File: src/rtl/fpu_addsub_seq.sv
// Multi-cycle float add/subtract: IDLE -> ALIGN -> ADD -> NORM -> DONE, result held until consumed.
// Define FPU_ROUND_RNE_EN for round-to-nearest-even; otherwise results truncate toward zero.
module fpu_addsub_seq #(
    parameter int EXP_W = 8,
    parameter int MAN_W = 23,
    localparam int W = 1 + EXP_W + MAN_W
) (
    input  logic         clk,
    input  logic         rst,
    input  logic         in_valid,
    output logic         in_ready,
    input  logic         operation,
    input  logic [W-1:0] operA,
    input  logic [W-1:0] operB,
    output logic         out_valid,
    input  logic         out_ready,
    output logic [W-1:0] result
);
    localparam int EXT_W  = MAN_W + 4;   // hidden bit + mantissa + guard/round/sticky
    localparam int SUM_W  = EXT_W + 1;   // plus one carry bit
    localparam int SH_LIM = MAN_W + 3;
    localparam int LZC_W  = $clog2(EXT_W + 1);
    localparam logic [W-1:0] QNAN = {1'b0, {EXP_W{1'b1}}, 1'b1, {(MAN_W-1){1'b0}}};

    typedef enum logic [2:0] {IDLE, ALIGN, ADD, NORM, DONE} state_t;

    state_t           state_reg;
    logic [W-1:0]     a_reg, b_reg;
    logic             op_reg;
    logic             sign_l_reg, eff_sub_reg, special_reg;
    logic [EXP_W-1:0] exp_l_reg;
    logic [EXT_W-1:0] sig_l_reg, sig_s_reg;
    logic [W-1:0]     special_val_reg;
    logic [SUM_W-1:0] sum_reg;

    // ---------------- alignment (operates on captured operands) ----------------
    logic [EXP_W-1:0]        ea, eb, el, es, diff;
    logic [MAN_W-1:0]        ma, mb;
    logic                    sa, sb_eff, a_max, b_max, a_nan, b_nan, a_inf, b_inf;
    logic                    swap, sign_l_next, spec_nan, spec_next;
    logic [EXP_W+MAN_W-1:0]  mag_a, mag_b;
    logic [MAN_W:0]          sig_a, sig_b, sig_s;
    logic [EXT_W-1:0]        sig_l_next, sig_s_next;
    logic [EXT_W+SH_LIM-1:0] wide_s;
    logic [W-1:0]            spec_val_next;

    always_comb begin
        ea     = a_reg[W-2 -: EXP_W];
        eb     = b_reg[W-2 -: EXP_W];
        ma     = a_reg[MAN_W-1:0];
        mb     = b_reg[MAN_W-1:0];
        sa     = a_reg[W-1];
        sb_eff = b_reg[W-1] ^ op_reg;   // subtraction is addition of the negated B
        a_max  = &ea;
        b_max  = &eb;
        a_nan  = a_max & (|ma);
        b_nan  = b_max & (|mb);
        a_inf  = a_max & ~(|ma);
        b_inf  = b_max & ~(|mb);

        // Zero exponent flushes the operand to zero, denormals included
        sig_a = (ea == '0) ? '0 : {1'b1, ma};
        sig_b = (eb == '0) ? '0 : {1'b1, mb};
        mag_a = (ea == '0) ? '0 : {ea, ma};
        mag_b = (eb == '0) ? '0 : {eb, mb};
        swap  = mag_b > mag_a;

        el          = swap ? eb : ea;
        es          = swap ? ea : eb;
        diff        = el - es;
        sign_l_next = swap ? sb_eff : sa;
        sig_l_next  = {(swap ? sig_b : sig_a), 3'b000};
        sig_s       = swap ? sig_a : sig_b;
        wide_s      = {sig_s, 3'b000, {SH_LIM{1'b0}}} >> diff;
        if (int'(diff) >= SH_LIM) begin
            sig_s_next = {{(EXT_W-1){1'b0}}, |sig_s};
        end else begin
            sig_s_next = {wide_s[EXT_W+SH_LIM-1:SH_LIM+1],
                          wide_s[SH_LIM] | (|wide_s[SH_LIM-1:0])};
        end

        spec_nan  = a_nan | b_nan | (a_inf & b_inf & (sa ^ sb_eff));
        spec_next = a_max | b_max;
        if (spec_nan) begin
            spec_val_next = QNAN;
        end else if (a_inf) begin
            spec_val_next = {sa, {EXP_W{1'b1}}, {MAN_W{1'b0}}};
        end else begin
            spec_val_next = {sb_eff, {EXP_W{1'b1}}, {MAN_W{1'b0}}};
        end
    end

    // ---------------- normalisation and rounding ----------------
    logic                   carry, sum_zero, found, underflow, overflow, round_up, zero_sign;
    logic [LZC_W-1:0]       lzc, lzc_eff;
    logic [EXT_W-1:0]       norm;
    logic [EXP_W+1:0]       exp_n, exp_r;
    logic [MAN_W:0]         mant_r;
    logic [W-1:0]           norm_val;
    logic                   grs_unused;

    always_comb begin
        lzc   = '0;
        found = 1'b0;
        for (int i = EXT_W - 1; i >= 0; i--) begin
            if (!found) begin
                if (sum_reg[i]) found = 1'b1;
                else            lzc   = lzc + 1'b1;
            end
        end

        carry    = sum_reg[SUM_W-1];
        sum_zero = (sum_reg == '0);
        lzc_eff  = carry ? '0 : lzc;
        norm     = carry ? {sum_reg[SUM_W-1:2], |sum_reg[1:0]}
                         : (sum_reg[EXT_W-1:0] << lzc);
        // Two spare exponent bits: the top one flags a negative (underflowed) exponent
        exp_n     = {2'b00, exp_l_reg} + {{(EXP_W+1){1'b0}}, carry} - (EXP_W+2)'(lzc_eff);
        underflow = exp_n[EXP_W+1] | (exp_n == '0);
`ifdef FPU_ROUND_RNE_EN
        round_up = norm[2] & (norm[1] | norm[0] | norm[3]);
`else
        round_up = 1'b0;
`endif
        mant_r    = {1'b0, norm[EXT_W-2:3]} + {{MAN_W{1'b0}}, round_up};
        exp_r     = exp_n + {{(EXP_W+1){1'b0}}, mant_r[MAN_W]};
        overflow  = exp_r >= {2'b00, {EXP_W{1'b1}}};
        zero_sign = sign_l_reg & ~eff_sub_reg;   // only (-0)+(-0) keeps a negative zero

        if (special_reg) begin
            norm_val = special_val_reg;
        end else if (sum_zero) begin
            norm_val = {zero_sign, {(W-1){1'b0}}};
        end else if (underflow) begin
            norm_val = {sign_l_reg, {(W-1){1'b0}}};
        end else if (overflow) begin
            norm_val = {sign_l_reg, {EXP_W{1'b1}}, {MAN_W{1'b0}}};
        end else begin
            norm_val = {sign_l_reg, exp_r[EXP_W-1:0], mant_r[MAN_W-1:0]};
        end
    end

    assign grs_unused = ^{norm[EXT_W-1], norm[2:0]};

    // ---------------- control and datapath registers ----------------
    always_ff @(posedge clk) begin
        if (rst) begin
            state_reg       <= IDLE;
            in_ready        <= 1'b1;
            out_valid       <= 1'b0;
            result          <= '0;
            a_reg           <= '0;
            b_reg           <= '0;
            op_reg          <= 1'b0;
            sign_l_reg      <= 1'b0;
            eff_sub_reg     <= 1'b0;
            special_reg     <= 1'b0;
            exp_l_reg       <= '0;
            sig_l_reg       <= '0;
            sig_s_reg       <= '0;
            special_val_reg <= '0;
            sum_reg         <= '0;
        end else begin
            case (state_reg)
                IDLE: begin
                    if (in_valid) begin
                        a_reg     <= operA;
                        b_reg     <= operB;
                        op_reg    <= operation;
                        in_ready  <= 1'b0;
                        state_reg <= ALIGN;
                    end
                end
                ALIGN: begin
                    sign_l_reg      <= sign_l_next;
                    eff_sub_reg     <= sa ^ sb_eff;
                    exp_l_reg       <= el;
                    sig_l_reg       <= sig_l_next;
                    sig_s_reg       <= sig_s_next;
                    special_reg     <= spec_next;
                    special_val_reg <= spec_val_next;
                    state_reg       <= ADD;
                end
                ADD: begin
                    // Larger magnitude is first, so the difference never goes negative
                    sum_reg   <= eff_sub_reg ? ({1'b0, sig_l_reg} - {1'b0, sig_s_reg})
                                             : ({1'b0, sig_l_reg} + {1'b0, sig_s_reg});
                    state_reg <= NORM;
                end
                NORM: begin
                    result    <= norm_val;
                    out_valid <= 1'b1;
                    state_reg <= DONE;
                end
                DONE: begin
                    if (out_ready) begin
                        out_valid <= 1'b0;
                        in_ready  <= 1'b1;
                        state_reg <= IDLE;
                    end
                end
                default: begin
                    out_valid <= 1'b0;
                    in_ready  <= 1'b1;
                    state_reg <= IDLE;
                end
            endcase
        end
    end
endmodule

File: config.mk
export PLATFORM = ihp-sg13g2
export DESIGN_NAME = fpu_addsub_seq
export DESIGN_NICKNAME = d
export VERILOG_FILES = /design/src/rtl/fpu_addsub_seq.sv
export SDC_FILE = /design/constraint.sdc
export NUM_CORES = 1
export LEC_CHECK = 0
export CAP_MARGIN = 20
export CORE_MARGIN = 20
export CORE_UTILIZATION = 40
export DETAILED_ROUTE_END_ITERATION = 16
export DONT_BUFFER_PORTS = 1
export GPL_ROUTABILITY_DRIVEN = 0
export PLACE_DENSITY = 0.64
export RECOVER_POWER = 25
export SLEW_MARGIN = 30
export SYNTH_ARGS = -nofsm -noshare
export SYNTH_HDL_FRONTEND = slang
export SYNTH_SLANG_ARGS = --single-unit
File: constraint.sdc
create_clock -name clk -period 3.85 [get_ports clk]
set_clock_uncertainty 0.05 [all_clocks]
set_input_delay 0.1925 -clock clk [delete_from_list [all_inputs] [get_ports clk]]
set_output_delay 0.1925 -clock clk [all_outputs]
set_load 0.05 [all_outputs]
==> results by group, run 1 <==
STA
  • RSZ-0062 raised after global routing: true
  • Final period utilization: 0.931
  • F_max: 0.279 GHz
  • Slew @ Worst Pin: 0.557 ns
  • Max-slew violation count: 0
  • Fin. Hold Viols: 47
  • Fin Hold WS: -0.0395 ns
  • Max-fanout violation count: 1
  • Max-slew headroom: 0.778
  • Final setup violation count: 0
  • Period minus WS final: 3.58 ns

Power and ir drop
  • P_int: 6620 uW
  • Psw: 3420 uW
  • Total power: 10000 uW
  • Power share of the clock group: 0.260
  • Sequential share of power: 0.306
  • Sw frac: 0.341
  • Cell area power density: 263 nW/um^2
  • Comb pwr share: 0.434
  • P_leak: 2.91 uW
  • Max IR drop VDD: 7510 uV

Place
  • Hpwl dp: 63900 um
  • Cells after DPL: 2747
  • Port bufs: 0

Global routing
  • GRT Total Usage: 0.0987
  • GRT overflow: 0
  • First-pass GRT wire length: 128000 um
  • Antenna violations before repair: 0
  • Vias in the first global route: 19.2k
  • Largest net degree at the start of global routing: 108

Clocking
  • Bufs on Longest Clock Path: 3
  • Total CTS buffers: 49
  • Later-pin clock latency in the skew report: 0.32 ns
  • CTS tree: done
  • Clk Tree Root Cell: buf_16
  • Sink Count: 195
  • H-Tree Depth: 5
  • Reg clk slew, reported paths: 0.02 ns

Drt
  • Detailed-route via count: 19.7k
  • 1st-iter DRT viols: 1349
  • Final ANT Viol Nets: 0
  • DRC: 0
  • Per-cell routed wire length: 27.9 um
  • DRT Pass-1 Iters: 5
  • Via/cell ratio: 6.65
  • Post-Route WL: 82700 um

Worst hold path
  • Worst-case hold path end point: sum_reg[3]$_SDFFE_PP0P_
  • Hold Crit Start: rst
  • Worst min path class: input port to flop
  • WHS Path Cells: 1

Floorplanning
  • Die ar.: 108000 um^2
  • Die width: 328 um
  • # IOs: 103
  • Tap cells: 0
  • Core footprint: 81600 um^2
  • FP Rows: 75
  • Initial core utilization: 0.407
  • Die Y: 328 um

Run status
  • Status: complete, but fails checks
  • Violated checks: hold timing, fanout limit

Finish
  • Fraction of layout cells with a size suffix above 1: 0.0422
  • Inserted Diodes: 0
  • Layout area overhead: 14.9%
  • # fillers: 4964
  • Final design utilization: 0.468
  • Final nets: 3029
  • Fin cells: 2961

Run
  • Max Cap Violations: 0

Synthesis
  • Synth top area share: 0.287
  • Syn_area_per_cell: 12.5 um^2
  • Synth warn: 1
  • Netlist cell types: 39
  • Synth top cells by count: nand2_1 (328), nor2_1 (288), buf_1 (282), a21oi_1 (242), o21ai_1 (234)
  • Largest cells by area after synthesis: dfrbpq_1 (29%), nand2_1 (7.2%), a21oi_1 (6.6%)
  • Most common cell in the netlist: nand2_1
  • Mapped cell area: 33300 um^2
  • Synth area leader: dfrbpq_1
  • Sequential share of the synthesized area: 0.287
  • #FFs+latches synth: 195
  • Most used DFF post-synth: dfrbpq_1
  • Synthesized instance count: 2658

Critical path
  • FF-to-FF path depth: 22
  • Reg2Reg Launch Point: sum_reg[21]$_SDFFE_PP0P_
  • Most frequent CP cell: buf_1
  • Cell Chain, Critical Path: nor2b_2 -> o21ai_1 -> a21oi_2 -> buf_1 -> nor3_1 -> mux2_2 -> nand4_1 -> buf_1 -> nor2b_1 -> nor4_2 -> nor2b_2 -> a221oi_1 -> buf_2 -> buf_1 -> buf_1 -> buf_2 -> mux2_1 -> nor3_1 -> nor3_1 -> a22oi_1 -> nand4_1 -> a221oi_1
  • Kind of critical path: flop to flop
  • Max stage delay cell, worst path: mux2_1
  • CP required: 3.97 ns
  • FF-to-FF End: result[22]$_SDFFE_PP0P_
  • Worst path max stage delay: 0.23 ns
  • Setup crit start kind: flop
  • CP Launch Point: sum_reg[21]$_SDFFE_PP0P_
  • Critical path's top delay family: simple AND/OR/NAND/NOR gates
  • Worst Path Arrival: 3.70 ns
  • Crit Path Max Fanout: 8
  • Crit path buf inv count: 6
  • R2R setup slack: 0.27 ns
  • CP endpoint kind: flop
## layout by cell type, fill, tap and decap left out, types with 5 or more instances in the layout
master         instances
a21o_1                50
a21oi_1              240
a21oi_2                5
a221oi_1              45
a22oi_1               96
and2_1                64
and3_1                13
and4_1                13
buf_1                278
buf_16                49
buf_2                 19
buf_4                  6
buf_8                 15
dfrbpq_1             192
dlygate4sd3_1        108
inv_1                112
mux2_1                85
mux4_1                28
nand2_1              326
nand2b_1              52
nand3_1               61
nand3b_1              16
nand4_1               44
nor2_1               284
nor2b_1               28
nor3_1               127
nor4_1                35
nor4_2                 6
o21ai_1              234
or2_1                 26
or3_1                 11
or4_1                 12
tiehi                195
xnor2_1               47
xor2_1                14
## stage by stage
stage               instance area (um^2)  TNS (ns)  setup WS [ns]
CTS                                37700         0         0.0781
global route                       38200    -0.218        -0.0412
detailed placement                 33700     -2.84         -0.210
floorplan                          34700         0          0.464
finish                             38200         0          0.265
global placement                   33700     -1.26         -0.107
## power by group through the flow
stage / combinational [uW] / sequential, uW / clock (uW)
after detailed placement: 4040 / 3090 / 0
final: 4360 / 3070 / 2610
after global routing: 4720 / 3090 / 2740
after global placement: 3970 / 3090 / 0
after CTS: 4150 / 3070 / 2640
after floorplan: 3300 / 2980 / 0
## worst max-delay path by stage
stage | endpoint | slack (ns) | cells past startpoint
final | result[22]$_SDFFE_PP0P_ | 0.27 | 22
after CTS | result[3]$_SDFFE_PP0P_ | 0.08 | 20
after detailed placement | result[3]$_SDFFE_PP0P_ | -0.21 | 19
after global placement | result[6]$_SDFFE_PP0P_ | -0.11 | 19
after floorplan | result[2]$_SDFFE_PP0P_ | 0.46 | 29
after global routing | sig_s_reg[0]$_SDFFE_PP0P_ | -0.04 | 22
## area by class of cell
cell class,count,area [um^2],area share
Tie cell,195,1420,0.0370
Clock buffer,49,2220,0.0581
Multi-Input combinational cell,1983,20000,0.524
Sequential cell,195,9560,0.250
Clock inverter,3,16.3,0.000427
Timing Repair Buffer,426,4390,0.115
Inverter,110,601,0.0157
## timing repair
action / CTS / global route
pin swaps: 3 / 34
hold buffers: 108 / 0
gates resized for setup: 0 / 33
setup endpoints to repair: 23 / 50
setup buffers: 4 / 42
hold endpoints to repair: 80 / 0
## logic make-up (layout without fill, tap and decap cells)
kind of cell,count (synthesis),in the layout,synth area share
muxes,114,114,0.0790
AOI/OAI and AO/OA,672,672,0.202
DFF,195,195,0.287
xor gates and xnor gates,61,61,0.0266
and+or+nand+nor,1136,1136,0.291
buffers and inverters,479,588,0.114
other,1,195,0.000218
## per-layer routing
metal	vias up	GRT usage	routed length, um
Metal5	-	0	68
Metal4	7	0.00491	5190
Metal3	845	0.159	36900
Metal2	9149	0.240	40600
Metal1	9697	-	-
Note: power is estimated with default switching activity, not from simulation.
==> run 2, diff against run 1 <==
CELL_PAD_IN_SITES_DETAIL_PLACEMENT = 1   (was unset)
CELL_PAD_IN_SITES_GLOBAL_PLACEMENT = 1   (was unset)
CORE_ASPECT_RATIO = 0.6   (was unset)
HOLD_SLACK_MARGIN = 0.15   (was unset)
PLACE_DENSITY = 0.77   (was 0.64)
==> run 2 against run 1 <==
Against the previous run: the flow finishes with violations (hold timing, fanout limit, setup timing); worst hold slack improved by 0.025 ns; critical path depth rose by 2; design area grew 7.0%; clock power up 2%; clock-buffer cell count is the same; critical path type unchanged.
==> results by group, run 2 (same netlist as run 1, synthesis figures left out) <==
STA
  • Final setup margin: -0.110 ns
  • Final setup violation count: 3
  • RSZ-0062 raised after global routing: true
  • Slew @ Worst Pin: 0.626 ns
  • Setup TNS: -0.158 ns
  • Final period utilization: 1.03
  • Period minus WS final: 3.96 ns
  • Max-slew headroom: 0.750
  • F_max: 0.253 GHz
  • Max-slew violation count: 0
  • Fin Hold WS: -0.0144 ns
  • Fin. Hold Viols: 12
  • Max-fanout violation count: 1

Drt
  • Routed Metal4 length: 6290 um
  • Wl on Metal2: 49300 um
  • Detailed-route via count: 21.5k
  • Metal3 wire length: 52500 um
  • DRT Pass-1 Iters: 5
  • Final ANT Viol Nets: 0
  • Per-cell routed wire length: 34.4 um
  • DRC: 0
  • Via/cell ratio: 6.76
  • 1st-iter DRT viols: 1620
  • Post-Route WL: 109000 um

Global routing
  • GRT overflow: 0
  • First-pass GRT wire length: 160000 um
  • Vias in the first global route: 21.7k
  • Largest net degree at the start of global routing: 164
  • Antenna violations before repair: 0
  • GRT Total Usage: 0.125

Finish
  • Fin cells: 3180
  • Commonest non-fill, non-tap cell in the layout: buf_1
  • Final Instance Area: 40900 um^2
  • Fraction of layout cells with a size suffix above 1: 0.0541
  • Layout area overhead: 23.0%
  • Leading cell types in the layout, fill and taps excluded: buf_1 (372), nand2_1 (324), nor2_1 (286)
  • Inserted Diodes: 0
  • Final nets: 3248
  • Final design utilization: 0.502

Floorplanning
  • Die width: 412 um
  • Initial core utilization: 0.408
  • Die ar.: 109000 um^2
  • Die Y: 263 um
  • Tap cells: 0
  • Core footprint: 81600 um^2
  • # IOs: 103
  • FP Rows: 58

Clocking
  • CTS tree: done
  • Reg clk slew, reported paths: 0.02 ns
  • Bufs on Longest Clock Path: 3
  • Sink Count: 195
  • Clk Tree Root Cell: buf_16
  • Later-pin clock latency in the skew report: 0.31 ns
  • H-Tree Depth: 5
  • Total CTS buffers: 49

Worst hold path
  • Worst min path class: input port to flop
  • Hold Crit Start: rst
  • WHS Path Cells: 1

Run status
  • Violated checks: hold timing, fanout limit, setup timing
  • Status: complete, but fails checks

Power and ir drop
  • Sequential share of power: 0.284
  • P_leak: 2.44 uW
  • P_int: 6940 uW
  • Psw: 3960 uW
  • Power share of the clock group: 0.243
  • Max IR drop VDD: 9520 uV
  • Sw frac: 0.363
  • Cell area power density: 266 nW/um^2
  • Comb pwr share: 0.473
  • Total power: 10900 uW

Run
  • Max Cap Violations: 0

Critical path
  • CP Launch Point: b_reg[29]$_SDFFE_PP0P_
  • Setup crit start kind: flop
  • CP required: 3.97 ns
  • Crit Path Max Fanout: 7
  • CP endpoint kind: flop
  • Worst Path Arrival: 4.08 ns
  • Reg2Reg Launch Point: b_reg[29]$_SDFFE_PP0P_
  • FF-to-FF path depth: 24
  • Kind of critical path: flop to flop

Place
  • Port bufs: 0
  • DP Area: 34600 um^2
  • Cells after DPL: 2861
  • Hpwl dp: 80300 um
==> run 2: cell count changes in the layout (fill, tap and decap cells not counted), moves of 2 or more <==
cell / previous run / this run
buf_1: 278 / 372
buf_2: 19 / 40
buf_4: 6 / 14
buf_8: 15 / 21
dlygate4sd3_1: 108 / 197
nand2_1: 326 / 324
nand2_2: 3 / 5
nor2_1: 284 / 286
nor2_2: 4 / 2
nor3_1: 127 / 121
nor3_2: 4 / 10
==> run 2: cell type report <==
cell class | count | area, um^2
clock inverter | 3 | 16.3
inverter | 110 | 601
tie | 195 | 1420
sequential | 195 | 9560
timing repair buffer | 645 | 7020
clock buffer | 49 | 2220
multi-input combinational | 1983 | 20100
fill | 5930 | 40600
==> run 2: worst paths after layout <==
path                                                    to  slack, ns
worst max register to register   sig_s_reg[0]$_SDFFE_PP0P_      -0.11
worst min register to register  sig_s_reg[14]$_SDFFE_PP0P_       0.29
worst max-delay path             sig_s_reg[0]$_SDFFE_PP0P_      -0.11
worst min-delay path            sig_s_reg[25]$_SDFFE_PP0P_      -0.01
==> run 2: power by group through the flow <==
stage          combinational, uW  sequential (uW)  clock, uW
2_1_floorplan               3300             2980          0
3_3_place_gp                4210             3100          0
3_5_place_dp                4390             3110          0
4_1_cts                     4600             3090       2650
5_1_grt                     5460             3110       2740
6_report                    5150             3100       2660
==> run 2: through the flow <==
stage	worst slack, ns	hold WS (ns)
3_5_place_dp	-0.115	0.244
5_1_grt	-0.212	0.181
3_3_place_gp	0.0866	0.231
6_report	-0.110	-0.0144
2_1_floorplan	0.464	0.220
4_1_cts	0.00623	0.0559
==> run 2: worst max-delay path, cell delays in order, from the launching register on <==
cell,delay [ns]
dfrbpq_1,0.21
or4_2,0.35
buf_2,0.14
o21ai_1,0.20
a22oi_1,0.15
nand3_1,0.15
nand2_1,0.11
o21ai_1,0.19
a221oi_1,0.14
buf_2,0.13
buf_8,0.09
o21ai_1,0.10
nand3b_1,0.14
buf_4,0.12
xnor2_1,0.12
buf_8,0.13
buf_2,0.09
mux2_1,0.19
a21o_1,0.14
buf_1,0.10
or3_1,0.18
a221oi_1,0.20
nand3b_1,0.15
and4_1,0.17
a221oi_1,0.08
==> run 2: routing by layer <==
metal / track usage / share of wire / vias to the layer above
Metal1: - / - / 10100
Metal2: 0.275 / 0.45 / 10300
Metal4: 0.00468 / 0.058 / 80
Metal3: 0.220 / 0.48 / 1016
Metal5: 0.00447 / 0.011 / -
==> run 2: repair_timing <==
action,4_1_cts,5_1_grt
hold buffers,197,0
gates resized for setup,1,61
setup buffers,2,68
gates cloned,0,0
setup endpoints to repair,19,62
pin swaps,2,49
endpoints found under the hold margin,157,0
==> run 3, diff against run 2 <==
PLACE_DENSITY = 0.75   (was 0.77)
==> run 3 against run 2 <==
Against the previous run: the flow still finishes with violations (hold timing, fanout limit, setup timing); non-clock buffer count rose by 14; clock power barely moved; die area did not move; clock-buffer cell count did not move; design area barely moved; critical path depth fell by 1; utilization barely moved; power fell by 0.70%; flip-flop and latch count did not move; register-to-register slack improved by 0.08 ns; critical path type unchanged; largest cell class unchanged; largest power group unchanged; highest routed layer unchanged.
==> results by group, run 3 (same netlist as run 1, synthesis figures left out) <==
STA
  • Fin. Hold Viols: 18
  • Final setup violation count: 2
  • Max-fanout violation count: 1
  • Slew @ Worst Pin: 0.610 ns
  • F_max: 0.258 GHz
  • Final setup margin: -0.0302 ns
  • Period minus WS final: 3.88 ns
  • Max-slew violation count: 0
  • Max-slew headroom: 0.757
  • Fin Hold WS: -0.0148 ns
  • Final period utilization: 1.01

Global routing
  • Antenna violations before repair: 0
  • First-pass GRT wire length: 161000 um
  • Largest net degree at the start of global routing: 164
  • GRT overflow: 0
  • Vias in the first global route: 21.7k
  • GR Util Metal2: 0.268
  • Metal3 usage: 0.228
  • Layer with the highest usage: Metal2
  • Metal4 Use GR: 0.00414
  • GRT Total Usage: 0.126

Floorplanning
  • Tap cells: 0
  • Initial core utilization: 0.408
  • Core footprint: 81600 um^2
  • FP Rows: 58
  • Die width: 412 um
  • Die Y: 263 um
  • Die ar.: 109000 um^2
  • # IOs: 103

Power and ir drop
  • P_leak: 2.43 uW
  • Comb pwr share: 0.468
  • Psw: 3940 uW
  • Total power: 10800 uW
  • Cell area power density: 265 nW/um^2
  • Sw frac: 0.364
  • Sequential share of power: 0.286
  • Max IR drop VDD: 5960 uV
  • Power share of the clock group: 0.247
  • P_int: 6880 uW

Drt
  • Per-cell routed wire length: 34.3 um
  • DRT Pass-1 Iters: 5
  • 1st-iter DRT viols: 1627
  • Post-Route WL: 110000 um
  • Detailed-route via count: 21.4k
  • DRC: 0
  • Via/cell ratio: 6.70
  • Final ANT Viol Nets: 0

Finish
  • Final design utilization: 0.501
  • Final Instance Area: 40900 um^2
  • Fraction of layout cells with a size suffix above 1: 0.0520
  • Final nets: 3262
  • Layout area overhead: 22.9%
  • Inserted Diodes: 0
  • Leading cell types in the layout, fill and taps excluded: buf_1 (391), nand2_1 (324), nor2_1 (287)
  • Commonest non-fill, non-tap cell in the layout: buf_1

Clocking
  • Reg clk slew, reported paths: 0.03 ns
  • Bufs on Longest Clock Path: 3
  • CTS tree: done
  • Sink Count: 195
  • Later-pin clock latency in the skew report: 0.31 ns
  • Total CTS buffers: 49
  • Clk Tree Root Cell: buf_16
  • H-Tree Depth: 5

Critical path
  • CP endpoint kind: flop
  • FF-to-FF path depth: 23
  • CP required: 3.98 ns
  • Setup crit start kind: flop
  • Kind of critical path: flop to flop
  • Crit Path Max Fanout: 7
  • Worst Path Arrival: 4.01 ns

Run status
  • Violated checks: hold timing, fanout limit, setup timing
  • Status: complete, but fails checks

Worst hold path
  • Worst min path class: input port to flop
  • WHS Path Cells: 1

Run
  • Max Cap Violations: 0

Place
  • Port bufs: 0
  • Pre-CTS setup slack: -0.0862 ns
  • Hpwl dp: 81800 um
  • DP Area: 34600 um^2
run 3: cell count changes in the layout (fill, tap and decap cells not counted), sizes merged:
cell,before,now
buf,497,510
dlygate4sd3,197,198
run 3: cell type report:
cell class | count | area, um^2
inverter | 110 | 601
multi-input combinational | 1983 | 20100
clock inverter | 3 | 16.3
clock buffer | 49 | 2220
sequential | 195 | 9560
fill | 5995 | 40700
timing repair buffer | 659 | 6980
tie | 195 | 1420
run 3: worst max-delay path: stages (launching register included):
cell and delay, ns:
dfrbpq_1 0.26, or4_2 0.22, buf_2 0.15, o21ai_1 0.15
a22oi_1 0.19, nand4_1 0.22, a22oi_1 0.17, nand2b_1 0.14
a221oi_1 0.17, buf_8 0.14, or3_1 0.14, buf_1 0.12
buf_2 0.11, buf_1 0.12, a22oi_1 0.15, nor3_2 0.14
buf_8 0.12, buf_2 0.12, nor2_1 0.09, a21o_1 0.14
nor4_2 0.19, nand4_1 0.21, o21ai_1 0.14, a221oi_1 0.10
run 3: worst paths after layout:
check,startpoint,to,slack (ns)
max,b_reg[23]$_SDFFE_PP0P_,sig_s_reg[0]$_SDFFE_PP0P_,-0.03
min,rst,sig_s_reg[24]$_SDFFE_PP0P_,-0.01
max reg2reg,b_reg[23]$_SDFFE_PP0P_,sig_s_reg[0]$_SDFFE_PP0P_,-0.03
min reg2reg,sig_s_reg[19]$_SDFFE_PP0P_,sig_s_reg[19]$_SDFFE_PP0P_,0.28
run 3: metal layers:
metal   vias up  wire length [um]
Metal1    10100                 -
Metal2    10200             48100
Metal3      995             53600
Metal5        -              1880
Metal4       91              5940
run 3: what timing repair did:
item                       CTS  global route
resized for setup            7            55
gates cloned                 0             0
hold buffers               197             1
pin swaps                    6            51
setup endpoints to repair    4            87
setup buffers                4            72
hold endpoints to repair   157             3
run 3: power by group through the flow:
stage | clock [uW] | sequential (uW) | combinational, uW
detailed placement | 0 | 3100 | 4380
finish | 2670 | 3090 | 5060
floorplan | 0 | 2980 | 3300
global route | 2770 | 3100 | 5410
global placement | 0 | 3100 | 4250
CTS | 2680 | 3090 | 4610
run 3: through the flow:
step,setup TNS [ns],instances
after floorplan,0,2852
after global placement,0,2867
after detailed placement,-0.0862,2869
after CTS,0,3122
after global routing,-3.00,3194
final,-0.0592,3194
